## config.mk

```make
export PLATFORM = asap7
export DESIGN_NAME = ladybird_bus_router
export DESIGN_NICKNAME = d
export VERILOG_FILES = /design/src/rtl/ladybird_bus_router_pkg.sv /design/src/rtl/ladybird_route_fifo.sv /design/src/rtl/ladybird_bus_router.sv
export SDC_FILE = /design/constraint.sdc
export NUM_CORES = 1
export LEC_CHECK = 0
export BUFFER_PORTS_ARGS = -buffer_cell BUFx2_ASAP7_75t_R
export CORE_ASPECT_RATIO = 1.2
export CORE_MARGIN = 1.5
export CORE_UTILIZATION = 40
export CORNER = BC
export CTS_CLUSTER_SIZE = 28
export DETAILED_ROUTE_END_ITERATION = 8
export PLACE_DENSITY = 0.9
export SLEW_MARGIN = 20
export SYNTH_ARGS = -nofsm -noshare
export SYNTH_HDL_FRONTEND = slang
export SYNTH_HIERARCHICAL = 1
export SYNTH_MINIMUM_KEEP_SIZE = 0
export SYNTH_SLANG_ARGS = --single-unit
export TNS_END_PERCENT = 5
```

## constraint.sdc

```tcl
# times in ps, capacitances in fF
create_clock -name clk -period 990 [get_ports clk]
set_clock_uncertainty 15 [all_clocks]
set_input_delay 0 -clock clk [delete_from_list [all_inputs] [get_ports clk]]
set_output_delay 0 -clock clk [all_outputs]
set_load 0.5 [all_outputs]
```

## src/rtl/ladybird_bus_router_pkg.sv

```systemverilog
// Shared configuration for the ladybird bus router: peripheral enumeration,
// the default nibble-decoded region map and the route FIFO entry layout.
package ladybird_config;

  localparam int NUM_PERIPHERAL = 6;
  localparam int CFG_XLEN       = 32;

  typedef enum logic [2:0] {
    ACC_IRAM = 3'd0,
    ACC_BRAM = 3'd1,
    ACC_DRAM = 3'd2,
    ACC_UART = 3'd3,
    ACC_QSPI = 3'd4,
    ACC_GPIO = 3'd5
  } access_t;

  // Index 0 (IRAM) is the rightmost element of each packed table.
  localparam logic [NUM_PERIPHERAL-1:0][CFG_XLEN-1:0] DEFAULT_REGION_BASE = {
    32'hE000_0000,  // GPIO
    32'hD000_0000,  // QSPI
    32'hF000_0000,  // UART
    32'h0000_0000,  // DRAM
    32'h8000_0000,  // BRAM
    32'h9000_0000   // IRAM
  };

  localparam logic [NUM_PERIPHERAL-1:0][CFG_XLEN-1:0] DEFAULT_REGION_MASK =
    {NUM_PERIPHERAL{32'hF000_0000}};

  typedef struct packed {
    logic    error;
    access_t ch;
  } route_entry_t;

endpackage

```

## src/rtl/ladybird_route_fifo.sv

```systemverilog
// Synchronous FIFO holding the routing decision of every in-flight request.
// Full/empty derive from the registered count, so a same-cycle pop never frees a slot early.
module ladybird_route_fifo #(
  parameter int DEPTH = 4,
  parameter int WIDTH = 4
) (
  input  logic                       clk,
  input  logic                       reset,
  input  logic                       push_i,
  input  logic [WIDTH-1:0]           push_data_i,
  input  logic                       pop_i,
  output logic [WIDTH-1:0]           pop_data_o,
  output logic                       full_o,
  output logic                       empty_o,
  output logic [$clog2(DEPTH+1)-1:0] count_o
);

  localparam int PTR_W = (DEPTH > 1) ? $clog2(DEPTH) : 1;
  localparam int CNT_W = $clog2(DEPTH + 1);

  logic [WIDTH-1:0] mem_q [DEPTH];
  logic [PTR_W-1:0] wr_ptr_q, wr_ptr_d;
  logic [PTR_W-1:0] rd_ptr_q, rd_ptr_d;
  logic [CNT_W-1:0] count_q, count_d;
  logic             do_push, do_pop;

  function automatic logic [PTR_W-1:0] ptr_inc(input logic [PTR_W-1:0] p);
    return (p == PTR_W'(DEPTH - 1)) ? '0 : p + PTR_W'(1);
  endfunction

  assign full_o     = (count_q == CNT_W'(DEPTH));
  assign empty_o    = (count_q == '0);
  assign count_o    = count_q;
  assign pop_data_o = mem_q[rd_ptr_q];

  assign do_push = push_i & ~full_o;
  assign do_pop  = pop_i & ~empty_o;

  always_comb begin
    wr_ptr_d = do_push ? ptr_inc(wr_ptr_q) : wr_ptr_q;
    rd_ptr_d = do_pop  ? ptr_inc(rd_ptr_q) : rd_ptr_q;
    count_d  = count_q;
    if (do_push && !do_pop) begin
      count_d = count_q + CNT_W'(1);
    end else if (!do_push && do_pop) begin
      count_d = count_q - CNT_W'(1);
    end
  end

  always_ff @(posedge clk) begin
    if (reset) begin
      wr_ptr_q <= '0;
      rd_ptr_q <= '0;
      count_q  <= '0;
    end else begin
      wr_ptr_q <= wr_ptr_d;
      rd_ptr_q <= rd_ptr_d;
      count_q  <= count_d;
    end
  end

  // Storage needs no reset: entries are only read while count is non-zero.
  always_ff @(posedge clk) begin
    if (do_push) begin
      mem_q[wr_ptr_q] <= push_data_i;
    end
  end

endmodule

```

## src/rtl/ladybird_bus_router.sv

```systemverilog
// Single-master request router: decodes each request against a base/mask region
// table, forwards it to one peripheral channel and returns responses in order.
module ladybird_bus_router
  import ladybird_config::*;
#(
  parameter int                            XLEN            = 32,
  parameter int                            NUM_CH          = NUM_PERIPHERAL,
  parameter int                            MAX_OUTSTANDING = 4,
  parameter logic [NUM_CH-1:0][XLEN-1:0]   REGION_BASE     = DEFAULT_REGION_BASE,
  parameter logic [NUM_CH-1:0][XLEN-1:0]   REGION_MASK     = DEFAULT_REGION_MASK,
  parameter bit                            DEFAULT_EN      = 1'b1,
  parameter int                            DEFAULT_CH      = 2
) (
  input  logic                           clk,
  input  logic                           reset,
  // Every handshake transfers exactly on a cycle where valid and ready are both
  // high at the rising edge; valid never depends on ready of the same interface.
  input  logic                           req_valid,
  output logic                           req_ready,
  input  logic [XLEN-1:0]                req_addr,
  input  logic [XLEN-1:0]                req_wdata,
  input  logic [XLEN/8-1:0]              req_wstrb,
  input  logic                           req_write,
  output logic                           resp_valid,
  input  logic                           resp_ready,
  output logic [XLEN-1:0]                resp_data,
  output logic                           resp_error,
  output logic [NUM_CH-1:0]              ch_req_valid,
  input  logic [NUM_CH-1:0]              ch_req_ready,
  output logic [XLEN-1:0]                ch_req_addr,
  output logic [XLEN-1:0]                ch_req_wdata,
  output logic [XLEN/8-1:0]              ch_req_wstrb,
  output logic                           ch_req_write,
  input  logic [NUM_CH-1:0]              ch_resp_valid,
  output logic [NUM_CH-1:0]              ch_resp_ready,
  input  logic [NUM_CH-1:0][XLEN-1:0]    ch_resp_data
);

  localparam int CH_W  = (NUM_CH > 1) ? $clog2(NUM_CH) : 1;
  localparam int ENT_W = CH_W + 1;
  localparam int CNT_W = $clog2(MAX_OUTSTANDING + 1);

  logic [CH_W-1:0]  dec_ch;
  logic             dec_hit;
  logic             dec_err;
  logic [ENT_W-1:0] push_entry;
  logic [ENT_W-1:0] last_q;
  logic             same_target;
  logic             can_issue;
  logic             req_fire;
  logic             resp_fire;

  logic [ENT_W-1:0] head_entry;
  logic             head_err;
  logic [CH_W-1:0]  head_ch;
  logic             fifo_full;
  logic             fifo_empty;
  logic [CNT_W-1:0] fifo_count;

  // Walk from the top index down so the lowest-index hit is the one that sticks.
  always_comb begin
    dec_ch  = CH_W'(DEFAULT_CH);
    dec_hit = 1'b0;
    for (int i = NUM_CH - 1; i >= 0; i--) begin
      if ((req_addr & REGION_MASK[i]) == REGION_BASE[i]) begin
        dec_hit = 1'b1;
        dec_ch  = CH_W'(i);
      end
    end
    dec_err = ~dec_hit & ~DEFAULT_EN;
  end

  // Error entries carry channel 0 so that "error" compares as a single target.
  assign push_entry  = {dec_err, (dec_err ? {CH_W{1'b0}} : dec_ch)};
  assign same_target = (push_entry == last_q);
  assign can_issue   = ~fifo_full & (fifo_empty | same_target);

  assign req_ready = can_issue & (dec_err | ch_req_ready[dec_ch]);
  assign req_fire  = req_valid & req_ready;

  always_comb begin
    ch_req_valid = '0;
    if (!dec_err) begin
      ch_req_valid[dec_ch] = req_valid & can_issue;
    end
  end

  assign ch_req_addr  = req_addr;
  assign ch_req_wdata = req_wdata;
  assign ch_req_wstrb = req_wstrb;
  assign ch_req_write = req_write;

  always_ff @(posedge clk) begin
    if (reset) begin
      last_q <= '0;
    end else if (req_fire) begin
      last_q <= push_entry;
    end
  end

  ladybird_route_fifo #(
    .DEPTH (MAX_OUTSTANDING),
    .WIDTH (ENT_W)
  ) u_route_fifo (
    .clk         (clk),
    .reset       (reset),
    .push_i      (req_fire),
    .push_data_i (push_entry),
    .pop_i       (resp_fire),
    .pop_data_o  (head_entry),
    .full_o      (fifo_full),
    .empty_o     (fifo_empty),
    .count_o     (fifo_count)
  );

  assign head_err = head_entry[CH_W];
  assign head_ch  = head_entry[CH_W-1:0];

  // Only the head channel ever sees ready, so later channels cannot overtake it.
  always_comb begin
    resp_valid    = 1'b0;
    resp_data     = '0;
    resp_error    = 1'b0;
    ch_resp_ready = '0;
    if (fifo_count != '0) begin
      if (head_err) begin
        resp_valid = 1'b1;
        resp_error = 1'b1;
      end else begin
        resp_valid             = ch_resp_valid[head_ch];
        resp_data              = ch_resp_data[head_ch];
        ch_resp_ready[head_ch] = resp_ready;
      end
    end
  end

  assign resp_fire = resp_valid & resp_ready;

endmodule

```

==> Yosys cells after proc, flatten, opt, wreduce, memory -nomap -nowiden <==
Memories as Yosys holds them, arrays and structs flattened. A register that Yosys moved wholly into a read port is not among the register bits.
Cells that the tools add are included.
{ "classes": {"muxes": 32, "bitwise": 12, "n_reduce_logical": 10, "addsub": 4, "magnitude_cmp": 4, "n_eq_ne": 9} }
{ "op_table": {"columns": ["operator", "n"], "rows": [
  ["$bmux 32 s3", 1],
  ["$mux 32", 3],
  ["$logic_not 32->1", 1],
  ["$mux 3", 8],
  ["$eq 4x4->1 const B", 5],
  ["$and 6x6->6", 2],
  ["$mux 6", 2],
  ["$mux 1", 10],
  ["$lt 3x4->1 const B", 2],
  ["$mux 2", 4],
  ["$and 1x1->1", 7],
  ["$bmux 1 s3", 2],
  ["$demux 1 s3", 2],
  ["$ge 3x1->1 const B", 2],
  ["$add 2x1->2 const B", 2],
  ["$eq 2x2->1 const B", 2],
  ["$logic_and 1x1->1", 4],
  ["$add 3x1->3 const B", 1],
  ["$eq 3x3->1", 1],
  ["$eq 3x3->1 const B", 1],
  ["$logic_not 3->1", 1],
  ["$reduce_bool 3->1", 1],
  ["$sub 3x1->3 const B", 1],
  ["$logic_not 1->1", 2],
  ["3 further kinds", 4]
]} }
{ "totals": {"wordCells": 76, "output_inout_bits": 116, "register_bits": 10, "ramBits": 12, "inputBits": 277, "memories": 1} }
{ "memory_table": {"columns": ["memory", "depth", "width", "read_ports", "rd_ports_with_merged_regs", "write_ports", "line_no", "source"], "rows": [
  ["u_route_fifo.mem_q", 4, 3, 1, 1, 1, "ladybird_route_fifo.sv:21", "logic [WIDTH-1:0] mem_q [DEPTH];"]
]} }

==> Longest topological paths before layout <==
Gate-level depths: netlist (run 1).
{ "logic_depth": {"word_depth": 17, "depth_mapped": 17, "mapped_depth_nobuf": 14} }

==> Cells and area by module <==
Netlist (run 1), hierarchy kept.
{ "by_module_without_submodules": {"columns": ["module", "n_inst", "cells_per_inst", "seq_area_each_um2", "area_per_inst_um2"], "rows": [
  ["ladybird_bus_router", 1, 429, 0.875, 40.970],
  ["ladybird_route_fifo", 1, 151, 7.290, 18.444]
]} }

==> Worst setup path after synthesis (run 1) <==
OpenSTA, ideal clock, no wires.
{ "synth_path": {"kind": "flip-flop to flip-flop", "from": "register with a tool-made name", "to": "register u_route_fifo.count_q[2], in the netlist u_route_fifo/count_o[2]", "t_arrival_ps": 328.6, "n_path_buf": 3, "synth_period_minus_slack_ps": 359.0, "stages_incl_launch_ff": 16, "required_time_ps": 959.6, "path_slack_ps": 631.0, "setup_time_ps": 15.4, "cell_sequence": "DFFHQNx1 -> BUFx3 -> BUFx2 -> OA211x2 -> AO21x1 -> BUFx2 -> AND2x2 -> AO21x1 -> AO32x1 -> OA21x2 -> AND2x2 -> AOI211x1 -> FAx1 -> OR4x1 -> OA21x2 -> AOI21x1"} }
{ "synth_lines": {"columns": ["item", "line_no", "source"], "rows": [
  ["end signal: assignment", "ladybird_route_fifo.sv:58", "count_q <= count_d;"],
  ["end: declaration", "ladybird_route_fifo.sv:24", "logic [CNT_W-1:0] count_q, count_d;"]
]} }

==> results of run 1 <==
[sequential cells by signal, indices dropped and copies added, names as in the netlist, named ones only]
name / cells
u_route_fifo/mem_q: 16
last_q: 3
u_route_fifo/count_o: 3
u_route_fifo/rd_ptr_q: 2
u_route_fifo/wr_ptr_q: 2
[cells by family (layout without fill, tap and decap cells)]
logic type | Yosys count | after routing | share of synthesized area
flops | 28 | 28 | 0.137
compound gates | 194 | 194 | 0.371
fa+ha+maj | 1 | 1 | 0.00344
simple gates | 195 | 195 | 0.297
buf+inv | 158 | 453 | 0.183
xor+xnor | 3 | 3 | 0.00834
other cells | 1 | 4 | 0.000736
[worst register-to-register path: cells and delay by family (launching register included)]
kind	cells	stage delay, ps
AND/OR/NAND/NOR	5	147
AO/OA/AOI/OAI	6	127
flip-flops	1	80
buffers and inverters	4	138
adder cells (fa/ha/maj)	1	34
[stage by stage]
| stage | cells | utilization | hold slack [ps] | worst slack [ps] | total power, mW |
|---|---|---|---|---|---|
| 2_1_floorplan | 583 | - | -20.3 | 631 | 0.422 |
| 3_5_place_dp | 827 | 0.496 | -15.0 | 451 | 0.484 |
| 3_3_place_gp | 827 | 0.496 | -15.0 | 456 | 0.479 |
| 5_1_grt | 976 | 0.571 | 4.44 | 426 | 0.540 |
| 6_report | 976 | 0.571 | 1.87 | 443 | 0.522 |
| 4_1_cts | 975 | 0.571 | 0.130 | 451 | 0.518 |
[area by class of cell]
cell class / instances / area share
Sequential cell: 28 / 0.0976
Tie cell: 4 / 0.00209
Clock inverter: 1 / 0.000872
Inverter: 39 / 0.0211
Clock buffer: 3 / 0.00366
Tap cell: 98 / 0.0342
Multi-Input combinational cell: 393 / 0.483
Timing Repair Buffer: 410 / 0.358
[per-layer routing]
layer,global-route usage,up-vias,routed length [µm]
M7,0,-,0
M6,0,0,0
M5,0.0717,0,299
M4,0.0634,270,451
M3,0.230,832,1080
M2,0.218,3408,662
M1,-,2615,-
[final timing paths]
| path | startpoint | to |
|---|---|---|
| worst min register to register | u_route_fifo/mem_q[2][2]$_DFFE_PP_ | u_route_fifo/mem_q[2][2]$_DFFE_PP_ |
| worst max register to register | register | u_route_fifo/count_o[2]$_SDFFE_PP0P_ |
| worst min-delay path | reset | u_route_fifo/count_o[2]$_SDFFE_PP0P_ |
| worst max-delay path | register | u_route_fifo/count_o[2]$_SDFFE_PP0P_ |
[placed cells by master (no fill, tap or decap), types with 13 or more instances in the layout]
cell      instances
BUFx2           407
OA211x2          13
AND2x2           79
AO21x1           92
AND3x1           49
INVx1            36
AO221x1          63
DFFHQNx1         28
NAND2x1          17
NOR2x1           14
[power by group]
part | switching, mW | total (mW) | internal [mW]
Clock | 0.0136 | 0.0215 | 0.00793
Sequential | 0.0164 | 0.0853 | 0.0689
Combinational | 0.193 | 0.415 | 0.222
Total | 0.223 | 0.522 | 0.299
==> flow_summary.yaml, run 1 <==
run_status:
  outcome: "completed"
routing:
  drtPass1Iterations: 6
  via_per_inst: 7.30
  drc: 0
  ant_nets: 0
  wl_um: 2490
  avgRoutedWirePerCell_um: 2.55
  drtIter0Drc: 379
  vias: 7125
synth:
  synthesis.area_um2: 59.4
  ys_top_cells_by_area: "AO221x1 (15%), DFFHQNx1 (14%), AO21x1 (14%)"
  syn-mean-instance-area_um2: 0.102
  synth_ff_type: "DFFHQNx1"
  yosys.area.top_type: "AO221x1"
  synth_seq_area_share: 0.137
  synthTopCellsByCount: "BUFx2 (109), AO21x1 (92), AND2x2 (79), AO221x1 (63), AND3x1 (49)"
  netlist_instances: 580
  synth_warnings: 33
  synth-seq-cells: 28
  synthArstFlopShare: 0
  yosysMostFrequentCell: "BUFx2"
  synth_top_cell_area_share: 0.155
  yosys.cell_types.count: 40
cts:
  cts_resized: 0
  clock-root-buffer: "BUFx4"
  clock-sinks: 28
  clk_path_buf_depth: 2
  path_clk_slew_ps: 22
  htree_num_levels: 1
  cts_tree: "built"
  cts_hold_buf: 144
  post-cts-setup-buffers: 0
  clk_latency_ps: 42
  cts_buffers: 3
placed_design:
  gp_congestion: 0.537
  io_buffers: 262
  dpl_cell_area_um2: 72.7
  dp_hpwl_um: 1770
critical_path:
  cp.depth: 16
  critPathLaunchType: "register"
  arrival_ps: 566
  crit_buf_inv: 4
  r2r_cells: 16
  end_kind: "register"
  cpPeakStageDelay_ps: 80
  critPathKind: "reg2reg"
  critPathMaxFanout: 67
  crit_family: "simple AND/OR/NAND/NOR gates"
  required_ps: 1009
  critical_path.slowest_cell: "DFFHQNx1"
  crit_chain: "NAND2x1 > OA211x2 > AO21x1 > BUFx3 > INVx1 > BUFx3 > AND2x2 > AO32x1 > OA21x2 > AND2x2 > AOI211x1 > FAx1 > INVx1 > OR3x1 > AND4x1 > AOI21x1"
  r2r_setup_slack_ps: 443
power_and_ir_drop:
  vdd_drop_max_mv: 3.02
  power_density_nw_per_um2: 6240
  leakage_nw: 50.9
sta:
  timing.fmax_mhz: 1830
  setup_viol: 0
  hold_violations: 0
  post-route-period-util: 0.552
  setup_tns_ps: 0
  fin_crit_ps: 547
  finalMaxSlewViolations: 0
  maxSlewHeadroom: 0.400
  worstMarginPinSlew_ps: 192
  rsz0062_at_grt: "false"
layout:
  multiInputGateArea_um2: 40.4
  register_area_um2: 8.16
  drive_gt1_frac: 0.604
  fin_area_um2: 83.6
  nets: 1157
  diodes: 0
  area_delta_synth_final_pct: 40.8
  n_fill_cell: 711
global_route:
  grt_usage: 0.119
  grt_pass1_wl_um: 3500
  grt_max_degree: 68
  grt_pass1_vias: 6425
  grt-ovfl-total: 0
floorplan:
  initial_utilization: 0.406
  rows: 49
  io_pins: 393
  core_area_um2: 146
  dieWidth_um: 14.1
  dieArea_um2: 231
  fp.dieH_um: 16.4
flow_run:
  cap_violations: 0
hold_path:
  holdCritPathClass: "in2reg"
  hold_depth: 6
Note: power is estimated with default switching activity, not from simulation.
==> run 2: changes to the inputs <==
clock period = 570 ps   (was 990 ps; I/O delays follow)
==> run 2 against run 1 <==
Against the previous run:
- final cell count unchanged
- flip-flop and latch count is the same
- final area is essentially flat
- die area is the same
- sequential power rose by 74%
- hold slack worse by 0.15 ps
- fmax rose by 28%
- largest power group unchanged
==> flow_summary.yaml, run 2 (synthesis gave the netlist of run 1 again) <==
global_route:
  grt_pass1_vias: 6513
  grt_usage: 0.119
  grt_max_degree: 67
  grt_pass1_wl_um: 3530
  grt-ovfl-total: 0
placed_design:
  gp_congestion: 0.540
  dp_hpwl_um: 1740
  place_inst: 830
  dp_worst_setup_slack_ps: 149
  dpl_cell_area_um2: 72.9
  io_buffers: 262
cts:
  cts_hold_buf: 143
  clk_path_buf_depth: 2
  htree_num_levels: 1
  post-cts-setup-buffers: 0
  clk_latency_ps: 41
  cts_resized: 0
  clock-root-buffer: "BUFx4"
  cts_buffers: 3
  path_clk_slew_ps: 21
  cts_tree: "built"
  clock-sinks: 28
sta:
  setup_tns_ps: 0
  setup_viol: 0
  finalMaxSlewViolations: 0
  worstMarginPinSlew_ps: 136
  maxSlewHeadroom: 0.574
  hold_violations: 0
  holdWs_ps: 1.71
  post-route-period-util: 0.747
  rsz0062_at_grt: "false"
  worst_slack_ps: 144
  fin_crit_ps: 426
  timing.fmax_mhz: 2350
routing:
  wl_um: 2480
  drc: 0
  via_per_inst: 7.28
  drtPass1Iterations: 4
  ant_nets: 0
  avgRoutedWirePerCell_um: 2.54
  drtIter0Drc: 231
  vias: 7110
floorplan:
  dieArea_um2: 231
  core_area_um2: 146
  initial_utilization: 0.406
  fp.dieH_um: 16.4
  dieWidth_um: 14.1
  io_pins: 393
  rows: 49
layout:
  layout_common_cells: "BUFx2 (405), AO21x1 (92), AND2x2 (79)"
  drive_gt1_frac: 0.604
  n_fill_cell: 739
  area_delta_synth_final_pct: 40.8
  finish.utilization: 0.571
  fin_area_um2: 83.7
  layout.cells.non_filler: 976
  diodes: 0
  multiInputGateArea_um2: 40.4
  regMostFlops: "u_route_fifo/mem_q"
  nets: 1158
  register_area_um2: 8.16
  final_common_cell: "BUFx2"
  largest_reg_flops: 16
critical_path:
  end_kind: "register"
  critPathMaxFanout: 65
  critPathLaunchType: "register"
  arrival_ps: 445
  reg2reg_to: "u_route_fifo/count_o[2]$_SDFFE_PP0P_"
  r2r_cells: 15
  r2r_setup_slack_ps: 144
  required_ps: 589
  crit_path_end: "u_route_fifo/count_o[2]$_SDFFE_PP0P_"
  critPathKind: "reg2reg"
flow_run:
  cap_violations: 0
power_and_ir_drop:
  fin_total_pwr_uw: 895
  vdd_drop_max_mv: 7.06
  leakage_nw: 51.1
  power_density_nw_per_um2: 10700
hold_path:
  holdCritPathClass: "in2reg"
run_status:
  outcome: "completed"
-- run 2: worst min path at each step --
stage	slack, ps	from	depth (start not counted)	endpoint
floorplan	-20	reset	1	u_route_fifo/count_o[0]$_SDFFE_PP0P_
global placement	-15	req_addr[13]	0	ch_req_addr[13]
detailed placement	-15	req_addr[13]	0	ch_req_addr[13]
CTS	2	reset	6	u_route_fifo/count_o[2]$_SDFFE_PP0P_
global route	3	ch_req_ready[5]	5	last_q[2]$_SDFFE_PP0P_
finish	2	reset	6	u_route_fifo/count_o[2]$_SDFFE_PP0P_
-- run 2: per-layer routing --
| layer | global-route usage | vias to the layer above | wire length (µm) |
|---|---|---|---|
| M1 | - | 2615 | - |
| M3 | 0.232 | 832 | 1090 |
| M2 | 0.221 | 3397 | 666 |
| M7 | 0 | - | 0 |
| M6 | 0 | 0 | 0 |
| M5 | 0.0660 | 0 | 281 |
| M4 | 0.0630 | 266 | 447 |
-- run 2: critical path: stages (launching register included) --
cell      delay (ps)
DFFHQNx1          79
NAND2x1           10
OA211x2           28
AO21x1            19
INVx1              9
BUFx3             44
AO21x1            21
AO32x1            18
OA21x2            17
AND2x2            22
AOI211x1          18
FAx1              33
INVx1             15
OR3x1             22
AND4x1            15
AOI21x1            8
-- run 2: report_power, final --
part,internal [mW],switching [mW]
Clock,0.0128,0.0214
Combinational,0.381,0.332
Sequential,0.120,0.0285
-- run 2: cell type report --
class,instances,area share
clock buffers,3,0.00366
well taps,98,0.0342
repair buffers,411,0.359
multi-input cells,393,0.482
tie cells,4,0.00209
inverters,39,0.0211
flip-flops and latches,28,0.0976
==> run 3: changes to the inputs <==
ABC_AREA = 1   (was unset)
PLACE_DENSITY = 0.89   (was 0.9)
clock period = 432 ps   (was 570 ps; I/O delays follow)
==> run 3 against run 2 <==
Against the previous run:
- setup slack lost 110 ps
- first-iteration DRC count shrank 58%
- total power grew 28%
- final cell count shrank 0.20%
- area after synthesis grew 2.1%
- critical path depth grew 4
- global-route usage shrank 0.20 points
- critical endpoint unchanged
- largest power group unchanged
==> flow_summary.yaml, run 3 <==
routing:
  via_per_inst: 6.97
  drtIter0Drc: 98
  wl_um: 2470
  drc: 0
  drtPass1Iterations: 4
  vias: 6793
  ant_nets: 0
  avgRoutedWirePerCell_um: 2.54
power_and_ir_drop:
  p_int_uw: 564
  vdd_drop_max_mv: 6.00
  clockPowerShare: 0.042
  p_comb_frac: 0.806
  p_sw_frac: 0.510
  power_density_nw_per_um2: 13300
  power_switching_uw: 586
  fin_total_pwr_mw: 1.15
  leakage_nw: 53.7
  p_seq_frac: 0.152
synth:
  synthTopCellsByCount: "BUFx2 (103), OA21x2 (84), AOI21x1 (71), AO22x1 (66), NAND2x1 (64)"
  synth_comb_area_leader: "compound AO/OA/AOI/OAI gates"
  synth_ff_type: "DFFHQNx1"
  synth_seq_area_share: 0.135
  synthXorXnorAreaFrac: 0.0135
  synth_compound_area_frac: 0.484
  synth-seq-cells: 28
  yosys.area_share.simple: 0.204
  synth_warnings: 33
  yosys.area.top_type: "AO22x1"
  yosysMostFrequentCell: "BUFx2"
  synth-adder-area-share: 0.00336
  netlist_instances: 558
  syn-mean-instance-area_um2: 0.109
  synthesis.area_um2: 60.7
  synth_top_cell_area_share: 0.143
  ys_top_cells_by_area: "AO22x1 (14%), OA21x2 (14%), AOI21x1 (14%)"
  synthArstFlopShare: 0
  yosys.cell_types.count: 34
layout:
  nets: 1155
  drive_gt1_frac: 0.614
  final_common_cell: "BUFx2"
  diodes: 0
  largest_reg_flops: 16
  layout_common_cells: "BUFx2 (409), OA21x2 (84), AOI21x1 (71)"
  area_delta_synth_final_pct: 43.0
  regMostFlops: "u_route_fifo/mem_q"
sta:
  worstMarginPinSlew_ps: 164
  setup_tns_ps: 0
  fin_crit_ps: 400
  timing.fmax_mhz: 2500
  rsz0062_at_grt: "false"
  hold_violations: 0
  setup_viol: 0
  post-route-period-util: 0.925
  finalMaxSlewViolations: 0
  maxSlewHeadroom: 0.488
critical_path:
  critPathKind: "reg2reg"
  arrival_ps: 419
  required_ps: 451
  critPathLaunchType: "register"
  critPathMaxFanout: 21
  end_kind: "register"
floorplan:
  dieArea_um2: 235
  rows: 49
  dieWidth_um: 14.2
  core_area_um2: 148
  fp.dieH_um: 16.5
  io_pins: 393
  initial_utilization: 0.410
placed_design:
  gp_congestion: 0.565
  dp_hpwl_um: 1770
  io_buffers: 262
global_route:
  grt_max_degree: 68
  grt-ovfl-total: 0
  grt_pass1_wl_um: 3440
  grt_usage: 0.117
  grt_pass1_vias: 6286
cts:
  clock-sinks: 28
  cts_hold_buf: 147
  clock-root-buffer: "BUFx4"
  htree_num_levels: 1
  cts_buffers: 3
  post-cts-setup-buffers: 0
  cts_tree: "built"
  clk_latency_ps: 42
  clk_path_buf_depth: 2
  cts_resized: 0
  path_clk_slew_ps: 23
flow_run:
  cap_violations: 0
hold_path:
  holdCritPathClass: "in2reg"
run_status:
  outcome: "completed"
[run 3: cells by family (layout without fill, tap and decap cells)]
| logic type | Yosys count | after routing |
|---|---|---|
| AO/OA/AOI/OAI | 258 | 258 |
| XOR/XNOR | 5 | 5 |
| other | 1 | 4 |
| flip-flops | 28 | 28 |
| buffers and inverters | 141 | 456 |
| adder cells (fa/ha/maj) | 1 | 1 |
| AND/OR/NAND/NOR | 124 | 124 |
[run 3: power by group through the flow]
stage | Sequential, mW | Clock [mW] | Combinational [mW]
floorplan | 0.171 | 0 | 0.798
global placement | 0.179 | 0 | 0.884
detailed placement | 0.179 | 0 | 0.890
CTS | 0.174 | 0.0485 | 0.924
global route | 0.176 | 0.0515 | 0.965
finish | 0.174 | 0.0485 | 0.927
[run 3: final cells by class]
type	instances	area [µm²]
Fill cell	768	61.1
Tap cell	98	2.86
Tie cell	4	0.175
Sequential cell	28	8.16
Multi-Input combinational cell	388	42.9
Timing Repair Buffer	418	30.7
Inverter	34	1.66
Clock inverter	1	0.0729
Clock buffer	3	0.306
[run 3: per-stage QoR]
step	cells	cell area, µm²	hold WS [ps]	util	setup WS, ps
floorplan	561	60.8	-20.3	-	52.9
global placement	823	75.7	-15.0	0.512	41.5
detailed placement	823	75.7	-15.0	0.512	33.0
CTS	974	86.8	0.195	0.587	34.7
global route	974	86.8	2.15	0.587	17.3
finish	974	86.8	1.70	0.587	32.3
[run 3: per-layer routing]
metal  routed length (µm)  part of all wire  global-route usage
M2                    662              0.27               0.222
M3                   1030              0.42               0.222
M4                    468              0.19              0.0664
M5                    308              0.12              0.0647
M6                      0                 0                   0
M7                      0                 0                   0
[run 3: worst max-delay path, cell delays in order (launching register included)]
cell	delay [ps]
DFFHQNx1	57
INVx1	31
AO21x1	17
AO21x1	13
NAND2x1	13
NOR2x1	14
BUFx3	24
AO22x1	22
AND2x2	14
OA21x2	16
AND2x2	16
OAI21x1	19
NAND2x1	24
INVx1	13
FAx1	25
INVx1	14
OAI21x1	8
NAND2x1	10
AND2x2	17
NOR2x1	7
[run 3: path summary, 6_finish.rpt]
path | endpoint | from | depth (start not counted) | slack (ps)
worst max-delay path | u_route_fifo/count_o[2]$_SDFFE_PP0P_ | register | 19 | 32
worst min-delay path | u_route_fifo/mem_q[1][2]$_DFFE_PP_ | req_addr[28] | 4 | 2
worst max register to register | u_route_fifo/count_o[2]$_SDFFE_PP0P_ | register | 19 | 32
worst min register to register | u_route_fifo/mem_q[3][2]$_DFFE_PP_ | u_route_fifo/mem_q[3][2]$_DFFE_PP_ | 2 | 30
